===== src/rtl/axil_blockmem_pkg.sv =====
// Shared types and constants for the AXI-Lite to block-memory port.
// Holds the FSM state encoding and the AXI response codes.
package axil_blockmem_pkg;

    typedef enum logic [2:0] {
        IDLE,
        MWR,
        BRESP,
        MRD,
        RWAIT,
        RRESP
    } state_t;

    localparam logic [1:0] RESP_OKAY   = 2'b00;
    localparam logic [1:0] RESP_SLVERR = 2'b10;

endpackage


===== src/rtl/axil_blockmem_port.sv =====
// AXI-Lite slave that serves one transaction at a time
// from one port of a synchronous dual-port block memory.
module axil_blockmem_port
    import axil_blockmem_pkg::*;
#(
    parameter int G_MEMWIDTH = 32,
    parameter int G_MEMDEPTH = 1024,
    parameter int G_AXI_AW   = 16
) (
    input  logic                          clk,
    input  logic                          rst_n,
    input  logic [G_AXI_AW-1:0]           s_awaddr,
    input  logic                          s_awvalid,
    output logic                          s_awready,
    input  logic [G_MEMWIDTH-1:0]         s_wdata,
    input  logic [G_MEMWIDTH/8-1:0]       s_wstrb,
    input  logic                          s_wvalid,
    output logic                          s_wready,
    output logic [1:0]                    s_bresp,
    output logic                          s_bvalid,
    input  logic                          s_bready,
    input  logic [G_AXI_AW-1:0]           s_araddr,
    input  logic                          s_arvalid,
    output logic                          s_arready,
    output logic [G_MEMWIDTH-1:0]         s_rdata,
    output logic [1:0]                    s_rresp,
    output logic                          s_rvalid,
    input  logic                          s_rready,
    output logic                          mem_en,
    output logic [G_MEMWIDTH/8-1:0]       mem_we,
    output logic [$clog2(G_MEMDEPTH)-1:0] mem_addr,
    output logic [G_MEMWIDTH-1:0]         mem_din,
    input  logic [G_MEMWIDTH-1:0]         mem_dout
);

    localparam int C_NB  = G_MEMWIDTH / 8;
    localparam int C_LSB = $clog2(C_NB);
    localparam int C_AW  = $clog2(G_MEMDEPTH);
    localparam logic [G_AXI_AW:0] C_LIMIT =
        (G_AXI_AW + 1)'(G_MEMDEPTH * C_NB);

    state_t                r_state;
    state_t                w_next;
    logic                  r_last_wr;
    logic [C_AW-1:0]       r_addr;
    logic [G_MEMWIDTH-1:0] r_wdata;
    logic [C_NB-1:0]       r_wstrb;
    logic [1:0]            r_bresp;
    logic [1:0]            r_rresp;
    logic [G_MEMWIDTH-1:0] r_rdata;

    logic w_idle;
    logic w_wr_elig;
    logic w_rd_elig;
    logic w_grant_wr;
    logic w_grant_rd;
    logic w_aw_oor;
    logic w_ar_oor;

    // Extra top bit so a limit equal to 2**G_AXI_AW still compares correctly
    assign w_aw_oor = {1'b0, s_awaddr} >= C_LIMIT;
    assign w_ar_oor = {1'b0, s_araddr} >= C_LIMIT;

    assign w_idle     = (r_state == IDLE) && rst_n;
    assign w_wr_elig  = s_awvalid && s_wvalid;
    assign w_rd_elig  = s_arvalid;
    assign w_grant_wr = w_idle && w_wr_elig
                        && (!w_rd_elig || !r_last_wr);
    assign w_grant_rd = w_idle && w_rd_elig && !w_grant_wr;

    always_ff @(posedge clk) begin
        if (!rst_n) begin
            r_state <= IDLE;
        end else begin
            r_state <= w_next;
        end
    end

    always_comb begin
        w_next = r_state;
        unique case (r_state)
            IDLE: begin
                if (w_grant_wr) begin
                    w_next = w_aw_oor ? BRESP : MWR;
                end else if (w_grant_rd) begin
                    w_next = w_ar_oor ? RRESP : MRD;
                end
            end
            MWR:   w_next = BRESP;
            BRESP: if (s_bready) w_next = IDLE;
            MRD:   w_next = RWAIT;
            RWAIT: w_next = RRESP;
            RRESP: if (s_rready) w_next = IDLE;
            default: w_next = IDLE;
        endcase
    end

    always_ff @(posedge clk) begin
        if (!rst_n) begin
            r_last_wr <= 1'b0;
            r_addr    <= '0;
            r_wdata   <= '0;
            r_wstrb   <= '0;
            r_bresp   <= RESP_OKAY;
            r_rresp   <= RESP_OKAY;
            r_rdata   <= '0;
        end else begin
            if (w_grant_wr) begin
                r_last_wr <= 1'b1;
                r_addr    <= s_awaddr[C_LSB +: C_AW];
                r_wdata   <= s_wdata;
                r_wstrb   <= s_wstrb;
                r_bresp   <= w_aw_oor ? RESP_SLVERR : RESP_OKAY;
            end
            if (w_grant_rd) begin
                r_last_wr <= 1'b0;
                r_addr    <= s_araddr[C_LSB +: C_AW];
                r_rresp   <= w_ar_oor ? RESP_SLVERR : RESP_OKAY;
                r_rdata   <= '0;
            end
            if (r_state == RWAIT) begin
                r_rdata <= mem_dout;
            end
        end
    end

    // Memory strobes are gated by rst_n so a reset mid-access cannot leak a pulse
    always_comb begin
        s_awready = w_grant_wr;
        s_wready  = w_grant_wr;
        s_arready = w_grant_rd;
        s_bvalid  = (r_state == BRESP);
        s_bresp   = r_bresp;
        s_rvalid  = (r_state == RRESP);
        s_rresp   = r_rresp;
        s_rdata   = r_rdata;
        mem_en    = 1'b0;
        mem_we    = '0;
        mem_addr  = '0;
        mem_din   = '0;
        if (rst_n && (r_state == MWR)) begin
            mem_en   = 1'b1;
            mem_we   = r_wstrb;
            mem_addr = r_addr;
            mem_din  = r_wdata;
        end
        if (rst_n && (r_state == MRD)) begin
            mem_en   = 1'b1;
            mem_addr = r_addr;
        end
    end

endmodule


===== config.mk =====
export PLATFORM = ihp-sg13g2
export DESIGN_NAME = axil_blockmem_port
export DESIGN_NICKNAME = d
export VERILOG_FILES = /design/src/rtl/axil_blockmem_pkg.sv /design/src/rtl/axil_blockmem_port.sv
export SDC_FILE = /design/constraint.sdc
export NUM_CORES = 1
export LEC_CHECK = 0
export BUFFER_PORTS_ARGS = -buffer_cell sg13g2_buf_2
export CORE_ASPECT_RATIO = 0.75
export CORE_MARGIN = 22
export CORE_UTILIZATION = 52
export CTS_CLUSTER_SIZE = 5
export DETAILED_ROUTE_END_ITERATION = 12
export PLACE_DENSITY = 0.88
export SYNTH_ARGS = -nofsm -noshare
export SYNTH_HDL_FRONTEND = slang
export SYNTH_SLANG_ARGS = --single-unit

===== constraint.sdc =====
create_clock -name clk -period 2.5 [get_ports clk]
set_clock_uncertainty 0.1 [all_clocks]
set_input_delay 0.25 -clock clk [delete_from_list [all_inputs] [get_ports clk]]
set_output_delay 0.25 -clock clk [all_outputs]
set_load 0.05 [all_outputs]

Yosys cells after proc, flatten, opt, wreduce, memory -nomap -nowiden
Cells that the tools add are included.
Word-level totals
  register bits: 86
  input bits: 107
  output and inout port bits: 88
  word-level logic and storage cells: 55
Operators by class
  $lt $le $gt $ge: 2
  equal/unequal tests: 8
  muxes and demuxes: 19
  bitwise gates (word level): 1
  reductions and logical operators: 17
Operators with widths (count)
  $mux 32: 3
  $mux 10: 4
  $ge 16x13->1 const B: 2
  $pmux 3 s6: 1
  $mux 3: 5
  $logic_and 1x1->1: 8
  $eq 3x2->1 const B: 2
  $eq 3x3->1 const B: 2
  $mux 2: 3
  $mux 4: 1
  $ne 2x1->1 const B: 2
  $reduce_bool 2->1: 2
  $eq 3x1->1 const B: 1
  $logic_not 1->1: 3
  $logic_not 3->1: 1
  $ne 3x3->1 const B: 1
  $reduce_and 3->1: 1
  $mux 1: 2
  $reduce_or 2->1: 1
  $logic_or 1x1->1: 1
  $not 1->1: 1

Depth between registers and ports, before layout
Gate-level depths: netlist of the first run.
  word-level depth: 9
  mapped depth: 7
  depth with buffers taken out: 5

Worst setup path before layout of the first run
OpenSTA, ideal clock, no wires.
  path type: input port to output port
  start point: input port rst_n
  end point: output port mem_addr[0]
  arrival: 1040 ps
  data required time: 2150 ps
  slack: 1110 ps
  cell stages on the path: 4
  buffers on the path: 1
  cells stage by stage: nor2b_2 and2_1 buf_1 and2_1
On the way
  longest elaborated chain between the ends: 3
  elaborated cells on any way between the ends: 4
  classes of those cells: mux (2); reduce/logical (2)
Ends and longest elaborated chain
  start, declared: line axil_blockmem_port.sv:11  | input logic rst_n,
  $logic_and 1x1->1: line axil_blockmem_port.sv:141  | if (rst_n && (r_state == MWR)) begin
  $mux 10: line axil_blockmem_port.sv:141
  $mux 10 (*): line axil_blockmem_port.sv:147  | if (rst_n && (r_state == MRD)) begin
  end, declared: line axil_blockmem_port.sv:31  | output logic [$clog2(G_MEMDEPTH)-1:0] mem_addr,
Every way passes the cells marked *; elsewhere a longest branch is shown, timed or not.

Final worst setup path of the first run
  start point: register r_state[0]
  end point: output port s_arready
On the way
  longest elaborated chain between the ends: 6
  elaborated cells on any way between the ends: 7
  classes of those cells: reduce/logical (7)
Ends and longest elaborated chain
  start, declared: line axil_blockmem_port.sv:42  | state_t r_state;
  start signal, assigned: line axil_blockmem_port.sv:75  | r_state <= w_next;
  $logic_not 3->1 (*): line axil_blockmem_port.sv:64  | assign w_idle = (r_state == IDLE) && rst_n;
  $logic_and 1x1->1 (*): line axil_blockmem_port.sv:64
  $logic_and 1x1->1: line axil_blockmem_port.sv:67  | assign w_grant_wr = w_idle && w_wr_elig
  $logic_and 1x1->1: line axil_blockmem_port.sv:68  | && (!w_rd_elig || !r_last_wr);
  $logic_not 1->1: line axil_blockmem_port.sv:69  | assign w_grant_rd = w_idle && w_rd_elig && !w_grant_wr;
  $logic_and 1x1->1 (*): line axil_blockmem_port.sv:69
  end, declared: line axil_blockmem_port.sv:24  | output logic s_arready,
Marked as above.

==> flow_metrics.tcl, run 1 <==
set metrics [dict create \
    fin_worst_hold_slack_ns 0.01584 \
    path_max_fanout 8 \
    hpwl_mm 15.69 \
    seq_area_frac_synth_pct 57.56 \
    clkTransAtPathRegs_ns 0.03 \
    grt_pass1_vias 4349 \
    min_path_type "in -> reg" \
    path_buf_inv 4 \
    cp.required_ns 2.15 \
    routedWlPerCell_um 26.73 \
    wl_mm 22.13 \
    netlist_area_um2 7149 \
    internal-power_uw 2643 \
    synth_area_per_cell_um2 15.68 \
    power_frac_comb_pct 14.7 \
    slew_headroom_pct 80.14 \
    finish.utilization_pct 82.93 \
    cts_inserted_buffers 17 \
    synth_warnings 1 \
    tightest_slew_ns 0.4979 \
    fmax_mhz 489.7 \
    critical_path.cell_chain "buf_1 -> nor2_1 -> nand4_1 -> inv_2 -> buf_1 -> buf_2" \
    firstDrtPassIters 4 \
    swShare_pct 20.89 \
    critical_path_class "reg -> out" \
    violations "max-fanout violations" \
    routed-via-count 4506 \
    powerDensity_nw_per_um2 303.9 \
    layout_commonest_cell "buf_2" \
    leakagePower_uw 0.2342 \
    grt-ovfl-total 0 \
    grt_first_pass_wirelength_mm 32.16 \
    seqPwrFrac_pct 59.7 \
    end_kind "output pin" \
    cpLargestDelayFamily "buffers and inverters" \
    post-place-ws_ns 0.6532 \
    die-area_um2 26110 \
    arrival_ns 1.69 \
    fin_crit_ns 2.042 \
    n_antenna_cell 0 \
    drv_fanout 1 \
    maxCapViolCount 0 \
    ys_types 26 \
    rsz0062_at_grt "false" \
    synth_cells 456 \
    hold_buffers 57 \
    taps 0 \
    root_buffer "buf_4" \
    drive_gt1_share_pct 25.36 \
    layout_common_cells "buf_2, dfrbpq_1, tiehi" \
    boundaryPins 195 \
    grt_max_degree 17 \
    ctsResizeCount 0 \
    grt_util_all_layers_pct 11.15 \
    outcome "finished, violations left" \
    switching_power_uw 697.9 \
    drt_iter0_markers 415 \
    nNetsFinal 925 \
    port_buffers 188 \
    vdd_ir_drop_max_v 0.004517 \
    antenna_found_initial 0 \
    start_kind "flip-flop" \
    cp.depth 6 \
    cts_tree "built" \
    fin_crit_sh_pct 81.67 \
    num_rows 26 \
    hold_viol 0 \
    post-cts-setup-buffers 0 \
    clk_latency_ns 0.33 \
    initial_core_util_pct 53.93 \
    fin_ws_ns 0.4581 \
    chipWidth_um 179.4 \
    finalSetupTns_ns 0 \
    ant_nets 0 \
    crit_slowest_cell "nand4_1" \
    core_area_um2 13260 \
    drc 0 \
    r2r_cells 8 \
    clock_path_buffers 2 \
    cts-htree-levels 4 \
    maxSlewViolCount 0 \
    pwr-share-clk_pct 25.6 \
    cts_sinks 84 \
    holdPathStages 3 \
    die_h_um 145.5 \
    syn_to_final_growth_pct 53.78 \
    setup_violations 0 \
    viasPerCell 5.442 \
    place.gp.congestion 0.5693 \
    timing.critical_path.mode_cell "buf_1" \
    cpPeakStageDelay_ns 0.38 \
    synth-seq-cells 84 \
]
==> registers in the layout, summed over array words and instances (netlist names) <==
| name | count |
|---|---|
| r_wstrb | 4 |
| r_wdata | 32 |
| r_addr | 10 |
| r_state | 3 |
| s_bresp | 1 |
| r_last_wr | 1 |
| s_rdata | 32 |
| s_rresp | 1 |
==> cells by family after synthesis <==
| kind of cell | Yosys count | share of synthesized area, % |
|---|---|---|
| AOI/OAI and AO/OA | 99 | 12.59 |
| DFF | 84 | 57.56 |
| buffers and inverters | 106 | 9.442 |
| muxes | 1 | 0.2538 |
| other | 2 | 0.2030 |
| and+or+nand+nor | 164 | 19.95 |
==> worst min-delay path, stage by stage <==
cell	delay, ns
buf_2	0.06
inv_1	0.04
o21ai_1	0.06
==> cells in the mapped netlist <==
cell type	count	area, um^2
dfrbpq_1	84	4115
o21ai_1	83	753.0
inv_1	71	386.5
and2_1	50	453.6
nand2_1	38	275.8
nand3_1	37	335.7
buf_1	20	145.2
a21oi_1	15	136.1
nor3_1	14	127.0
buf_2	11	99.79
nor2_1	11	79.83
nand2b_1	3	27.22
nand4_1	3	32.66
buf_4	2	29.03
inv_2	2	14.52
nor2b_1	2	18.14
a22oi_1	1	10.85
mux2_1	1	18.14
nand3b_1	1	12.70
nor2b_2	1	12.70
nor3_2	1	16.33
nor4_1	1	10.89
or2_1	1	9.072
or4_1	1	14.52
tiehi	1	7.258
tielo	1	7.258
==> power by group through the flow <==
stage	Combinational, uW	Clock [uW]	Sequential, uW
6_report	490	855	2000
3_3_place_gp	387	0	2010
3_5_place_dp	404	0	2010
2_1_floorplan	192	0	2070
5_1_grt	525	915	2000
4_1_cts	461	860	1990
==> path summary, 6_finish.rpt <==
check / from / endpoint / slack [ns]
max reg2reg: r_state[0] / r_wstrb[1] / 0.76
min reg2reg: r_wdata[2] / r_wdata[2] / 0.19
max: r_state[0] / s_arready / 0.46
min: s_wdata[4] / r_wdata[4] / 0.02
==> per-stage QoR <==
step | total power (uW) | instances | cell area, um^2
5_1_grt | 3439 | 828 | 10990
2_1_floorplan | 2259 | 540 | 7758
3_3_place_gp | 2395 | 734 | 9475
3_5_place_dp | 2416 | 734 | 9475
6_report | 3341 | 828 | 10990
4_1_cts | 3314 | 820 | 10860
==> cell type report <==
cell class | count | area [um^2]
fillers | 493 | 2263
repair buffers | 292 | 3052
tie cells | 86 | 624.2
clock buffers | 17 | 391.9
clock inverters | 12 | 65.32
multi-input cells | 264 | 2344
inverters | 73 | 401.0
flip-flops and latches | 84 | 4115
==> layer usage <==
layer	share of wire (%)	vias up	routed length (um)	GRT usage [%]
Metal5	0	-	0	0
Metal3	36	196	7936	13.92
Metal2	58	2145	12770	31.58
Metal1	-	2165	-	-
Metal4	6.4	0	1426	1.150
Note: power is estimated with default switching activity, not from simulation.
==> inputs of run 2 (changes only) <==
--- a/config.mk
+++ b/config.mk
@@ -8,10 +8,10 @@
 export BUFFER_PORTS_ARGS = -buffer_cell sg13g2_buf_2
 export CORE_ASPECT_RATIO = 0.75
 export CORE_MARGIN = 22
-export CORE_UTILIZATION = 52
+export CORE_UTILIZATION = 49
 export CTS_CLUSTER_SIZE = 5
 export DETAILED_ROUTE_END_ITERATION = 12
-export PLACE_DENSITY = 0.88
+export PLACE_DENSITY = 0.84
 export SYNTH_ARGS = -nofsm -noshare
 export SYNTH_HDL_FRONTEND = slang
 export SYNTH_SLANG_ARGS = --single-unit
==> constraint.sdc (replaced) <==
create_clock -name clk -period 2 [get_ports clk]
set_clock_uncertainty 0.1 [all_clocks]
set_input_delay 0.2 -clock clk [delete_from_list [all_inputs] [get_ports clk]]
set_output_delay 0.2 -clock clk [all_outputs]
set_load 0.05 [all_outputs]
==> flow_metrics.tcl, run 2 (synthesis gave the netlist of run 1 again) <==
set metrics [dict create \
    clock_path_buffers 2 \
    seqCellArea_um2 4115 \
    r2r_cells 8 \
    fmax_mhz 536.0 \
    post-place-ws_ns 0.2968 \
    wl_mm 21.82 \
    taps 0 \
    violations "max-fanout violations" \
    drc 0 \
    drt_iter0_markers 265 \
    maxSlewViolCount 0 \
    antenna_found_initial 0 \
    drive_gt1_share_pct 25.33 \
    root_buffer "buf_8" \
    path_max_fanout 8 \
    multi_input_area_um2 2346 \
    initial_core_util_pct 50.32 \
    r2r_slack_ns 0.40 \
    holdPathStages 3 \
    hpwl_mm 15.66 \
    min_to "r_wdata[4]" \
    cts_tree "built" \
    fin_area_um2 11560 \
    fin_crit_sh_pct 93.28 \
    clk_latency_ns 0.29 \
    n_antenna_cell 0 \
    grt_first_pass_wirelength_mm 32.54 \
    clkTransAtPathRegs_ns 0.03 \
    start_kind "flip-flop" \
    routedWlPerCell_um 25.82 \
    hold_viol 0 \
    nNetsFinal 942 \
    fin_ws_ns 0.1345 \
    port_buffers 188 \
    final_cells 845 \
    grt_pass1_vias 4458 \
    grt_max_degree 17 \
    die_h_um 148.6 \
    core_area_um2 14210 \
    tightest_slew_ns 0.3802 \
    cts_inserted_buffers 17 \
    maxCapViolCount 0 \
    rsz0062_at_grt "false" \
    leakagePower_uw 0.2748 \
    syn_to_final_growth_pct 61.70 \
    viasPerCell 5.232 \
    min_path_type "in -> reg" \
    vdd_ir_drop_max_v 0.006416 \
    reg2reg_to "r_addr[6]" \
    cts-htree-levels 4 \
    grt_busiest_layer "Metal2" \
    firstDrtPassIters 5 \
    end_kind "output pin" \
    powerDensity_nw_per_um2 422.9 \
    fin_crit_ns 1.866 \
    place_area_um2 9549 \
    die-area_um2 27260 \
    arrival_ns 1.57 \
    cp.required_ns 1.70 \
    grtUsagemetal2_pct 31.22 \
    nFillCells 530 \
    reg2reg_from "r_state[0]" \
    slew_headroom_pct 84.84 \
    place.gp.congestion 0.5790 \
    finalSetupTns_ns 0 \
    layout_common_cells "buf_2, dfrbpq_1, tiehi" \
    grt-ovfl-total 0 \
    cts_sinks 84 \
    setup_violations 0 \
    routed-via-count 4421 \
    grtUsagemetal4_pct 0.7392 \
    ant_nets 0 \
    grt_util_all_layers_pct 10.84 \
    drv_fanout 1 \
    chipWidth_um 183.5 \
    critical_path_class "reg -> out" \
    worstHoldStart "s_wdata[4]" \
    num_rows 27 \
    metal3_usage_pct 13.76 \
    finish.utilization_pct 81.37 \
    layout_commonest_cell "buf_2" \
    dpl.cell_count 743 \
    outcome "finished, violations left" \
    boundaryPins 195 \
]
[run 2: per-layer routing]
metal   share of wire (%)  routed length, um
Metal2                 59              12830
Metal3                 36               7747
Metal4                5.7               1238
Metal5                  0                  0
[run 2: what timing repair did]
item	CTS	global route
hold buffers	72	1
endpoints found under the hold margin	72	1
endpoints found under the setup margin	0	20
setup buffers	0	0
gates resized for setup	0	2
[run 2: cell type report]
class / count / share of cell area [%]
clock buffers: 17 / 6.483
clock inverters: 12 / 0.5651
inverters: 73 / 3.469
multi-input cells: 264 / 20.30
flip-flops and latches: 84 / 35.60
tie cells: 86 / 5.399
repair buffers: 309 / 28.19
[run 2: stage by stage]
stage	power (uW)	hold slack (ns)
after floorplan	2824	0.1657
after global placement	3002	0.1746
after detailed placement	3025	0.1804
after CTS	4882	0.002207
after global routing	5028	0.01345
final	4889	0.01279
[run 2: report_power, final]
group | switching [uW] | internal, uW | total [uW]
sequential | 45.2 | 2450 | 2500
clock | 552 | 1210 | 1770
combinational | 376 | 250 | 626
total | 973 | 3920 | 4890
[run 2: worst max-delay path, cell delays in order (launching register included)]
cell	delay, ns
dfrbpq_1	0.23
nor2b_2	0.12
and2_1	0.18
and2_2	0.17
buf_2	0.15
buf_1	0.15
and2_1	0.12
buf_2	0.15
[run 2: how the worst max path moves through the flow]
stage / start / end / slack (ns) / cells past startpoint
after floorplan: r_state[0] / s_wready / 0.70 / 6
after global placement: rst_n / mem_din[12] / 0.32 / 8
after detailed placement: rst_n / mem_din[8] / 0.30 / 8
after CTS: r_state[2] / mem_din[8] / 0.06 / 7
after global routing: r_state[2] / mem_din[9] / 0.02 / 7
final: r_state[2] / mem_din[9] / 0.13 / 7
==> inputs of run 3 (changes only) <==
--- a/config.mk
+++ b/config.mk
@@ -9,9 +9,11 @@
 export CORE_ASPECT_RATIO = 0.75
 export CORE_MARGIN = 22
 export CORE_UTILIZATION = 49
+export CTS_BUF_LIST = sg13g2_buf_4 sg13g2_buf_8
 export CTS_CLUSTER_SIZE = 5
 export DETAILED_ROUTE_END_ITERATION = 12
 export PLACE_DENSITY = 0.84
+export SETUP_SLACK_MARGIN = 0.5
 export SYNTH_ARGS = -nofsm -noshare
 export SYNTH_HDL_FRONTEND = slang
 export SYNTH_SLANG_ARGS = --single-unit
==> flow_metrics.tcl, run 3 (synthesis gave the netlist of run 1 again) <==
set metrics [dict create \
    place_area_um2 9549 \
    num_rows 27 \
    vdd_ir_drop_max_v 0.003836 \
    grt_util_all_layers_pct 9.385 \
    fin_crit_sh_pct 72.84 \
    fmax_mhz 686.5 \
    drc 0 \
    r2r_slack_ns 0.58 \
    routedWlPerCell_um 24.44 \
    maxSlewViolCount 0 \
    reg2reg_to "r_addr[6]" \
    finalPower_uw 4141 \
    finalSetupTns_ns 0 \
    setup_violations 0 \
    drt_iter0_markers 206 \
    slew_headroom_pct 85.18 \
    viasPerCell 5.073 \
    chipWidth_um 183.5 \
    path_max_fanout 8 \
    grt_max_degree 17 \
    root_buffer "buf_8" \
    core_area_um2 14210 \
    fin_ws_ns 0.5433 \
    rsz0062_at_grt "true" \
    ant_nets 0 \
    nFillCells 664 \
    r2r_cells 9 \
    die-area_um2 27260 \
    arrival_ns 1.16 \
    initial_core_util_pct 50.32 \
    grt-ovfl-total 0 \
    reg2reg_from "r_state[0]" \
    hpwl_mm 15.66 \
    boundaryPins 195 \
    taps 0 \
    fin_area_um2 10450 \
    wl_mm 19.21 \
    antenna_found_initial 0 \
    fin_crit_ns 1.457 \
    clock_path_buffers 2 \
    drive_gt1_share_pct 29.13 \
    cts_tree "built" \
    finish.utilization_pct 73.55 \
    maxCapViolCount 0 \
    n_antenna_cell 0 \
    firstDrtPassIters 4 \
    nNetsFinal 883 \
    clkTransAtPathRegs_ns 0.03 \
    seqCellArea_um2 4117 \
    crit_start "r_state[2]" \
    outcome "finished, violations left" \
    crit_end "mem_addr[8]" \
    powerDensity_nw_per_um2 396.3 \
    critical_path_class "reg -> out" \
    start_kind "flip-flop" \
    grt_first_pass_wirelength_mm 28.56 \
    end_kind "output pin" \
    layout_commonest_cell "buf_2" \
    tightest_slew_ns 0.3715 \
    place.gp.congestion 0.5790 \
    drv_fanout 1 \
    clk_latency_ns 0.22 \
    min_path_type "in -> reg" \
    layout_common_cells "buf_2, tiehi, inv_1, o21ai_1, dfrbpq_1" \
    routed-via-count 3987 \
    hold_viol 0 \
    cp.required_ns 1.70 \
    syn_to_final_growth_pct 46.17 \
    cts_inserted_buffers 17 \
    die_h_um 148.6 \
    leakagePower_uw 0.3087 \
    port_buffers 188 \
    grt_pass1_vias 4028 \
    cts-htree-levels 4 \
    post-place-ws_ns 0.2968 \
    violations "max-fanout violations" \
    multi_input_area_um2 2351 \
    cts_sinks 84 \
]
## run 3: cell types whose count changed in the layout (fill, tap and decap cells not counted), moves of 2 or more
cell / change
buf_1: +2
buf_16: -16
buf_2: -18
buf_4: +15
buf_8: +31
dlygate4sd3_1: -73
## run 3: what timing repair did
item                                    in CTS  in global routing
setup buffers                                4                 10
hold buffers                                 0                  0
endpoints found under the setup margin      51                 70
pin swaps                                    1                  5
resized for setup                           27                 31
## run 3: area by class of cell
class / count / share of cell area (%)
Clock buffer: 17 / 3.837
Clock inverter: 12 / 0.6251
Inverter: 73 / 3.837
Multi-Input combinational cell: 264 / 22.50
Sequential cell: 84 / 39.40
Tie cell: 86 / 5.973
Timing Repair Buffer: 250 / 23.82
## run 3: routing by layer
| layer | vias up | track usage, % | wire length (um) |
|---|---|---|---|
| Metal1 | 2085 | - | - |
| Metal2 | 1770 | 26.43 | 11250 |
| Metal3 | 132 | 12.82 | 7169 |
| Metal4 | 0 | 0.05040 | 789 |
| Metal5 | - | 0 | 0 |
## run 3: power by group
part / internal [uW] / switching [uW]
Sequential: 2450 / 43.0
Combinational: 204 / 354
Clock: 637 / 453
Total: 3290 / 850
## run 3: critical path, cell delays in order (launching register included)
cell and delay (ns):
dfrbpq_2 0.20, nor2b_2 0.06, and2_2 0.12, buf_2 0.08
buf_1 0.17, and2_1 0.15, buf_2 0.15
## run 3: how the worst min path moves through the flow
stage	start	endpoint	slack, ns	cells after the start
after floorplan	r_wdata[0]	r_wdata[0]	0.17	2
after CTS	mem_dout[5]	s_rdata[5]	0.02	3
after detailed placement	r_wdata[11]	r_wdata[11]	0.18	2
after global routing	s_wdata[27]	r_wdata[27]	0.02	3
final	mem_dout[31]	s_rdata[31]	0.03	3
after global placement	r_wdata[8]	r_wdata[8]	0.17	2
## run 3: through the flow
stage / instances / hold WS, ns
3_3_place_gp: 743 / 0.1746
3_5_place_dp: 743 / 0.1804
2_1_floorplan: 540 / 0.1657
4_1_cts: 776 / 0.02227
5_1_grt: 786 / 0.02213
6_report: 786 / 0.03346
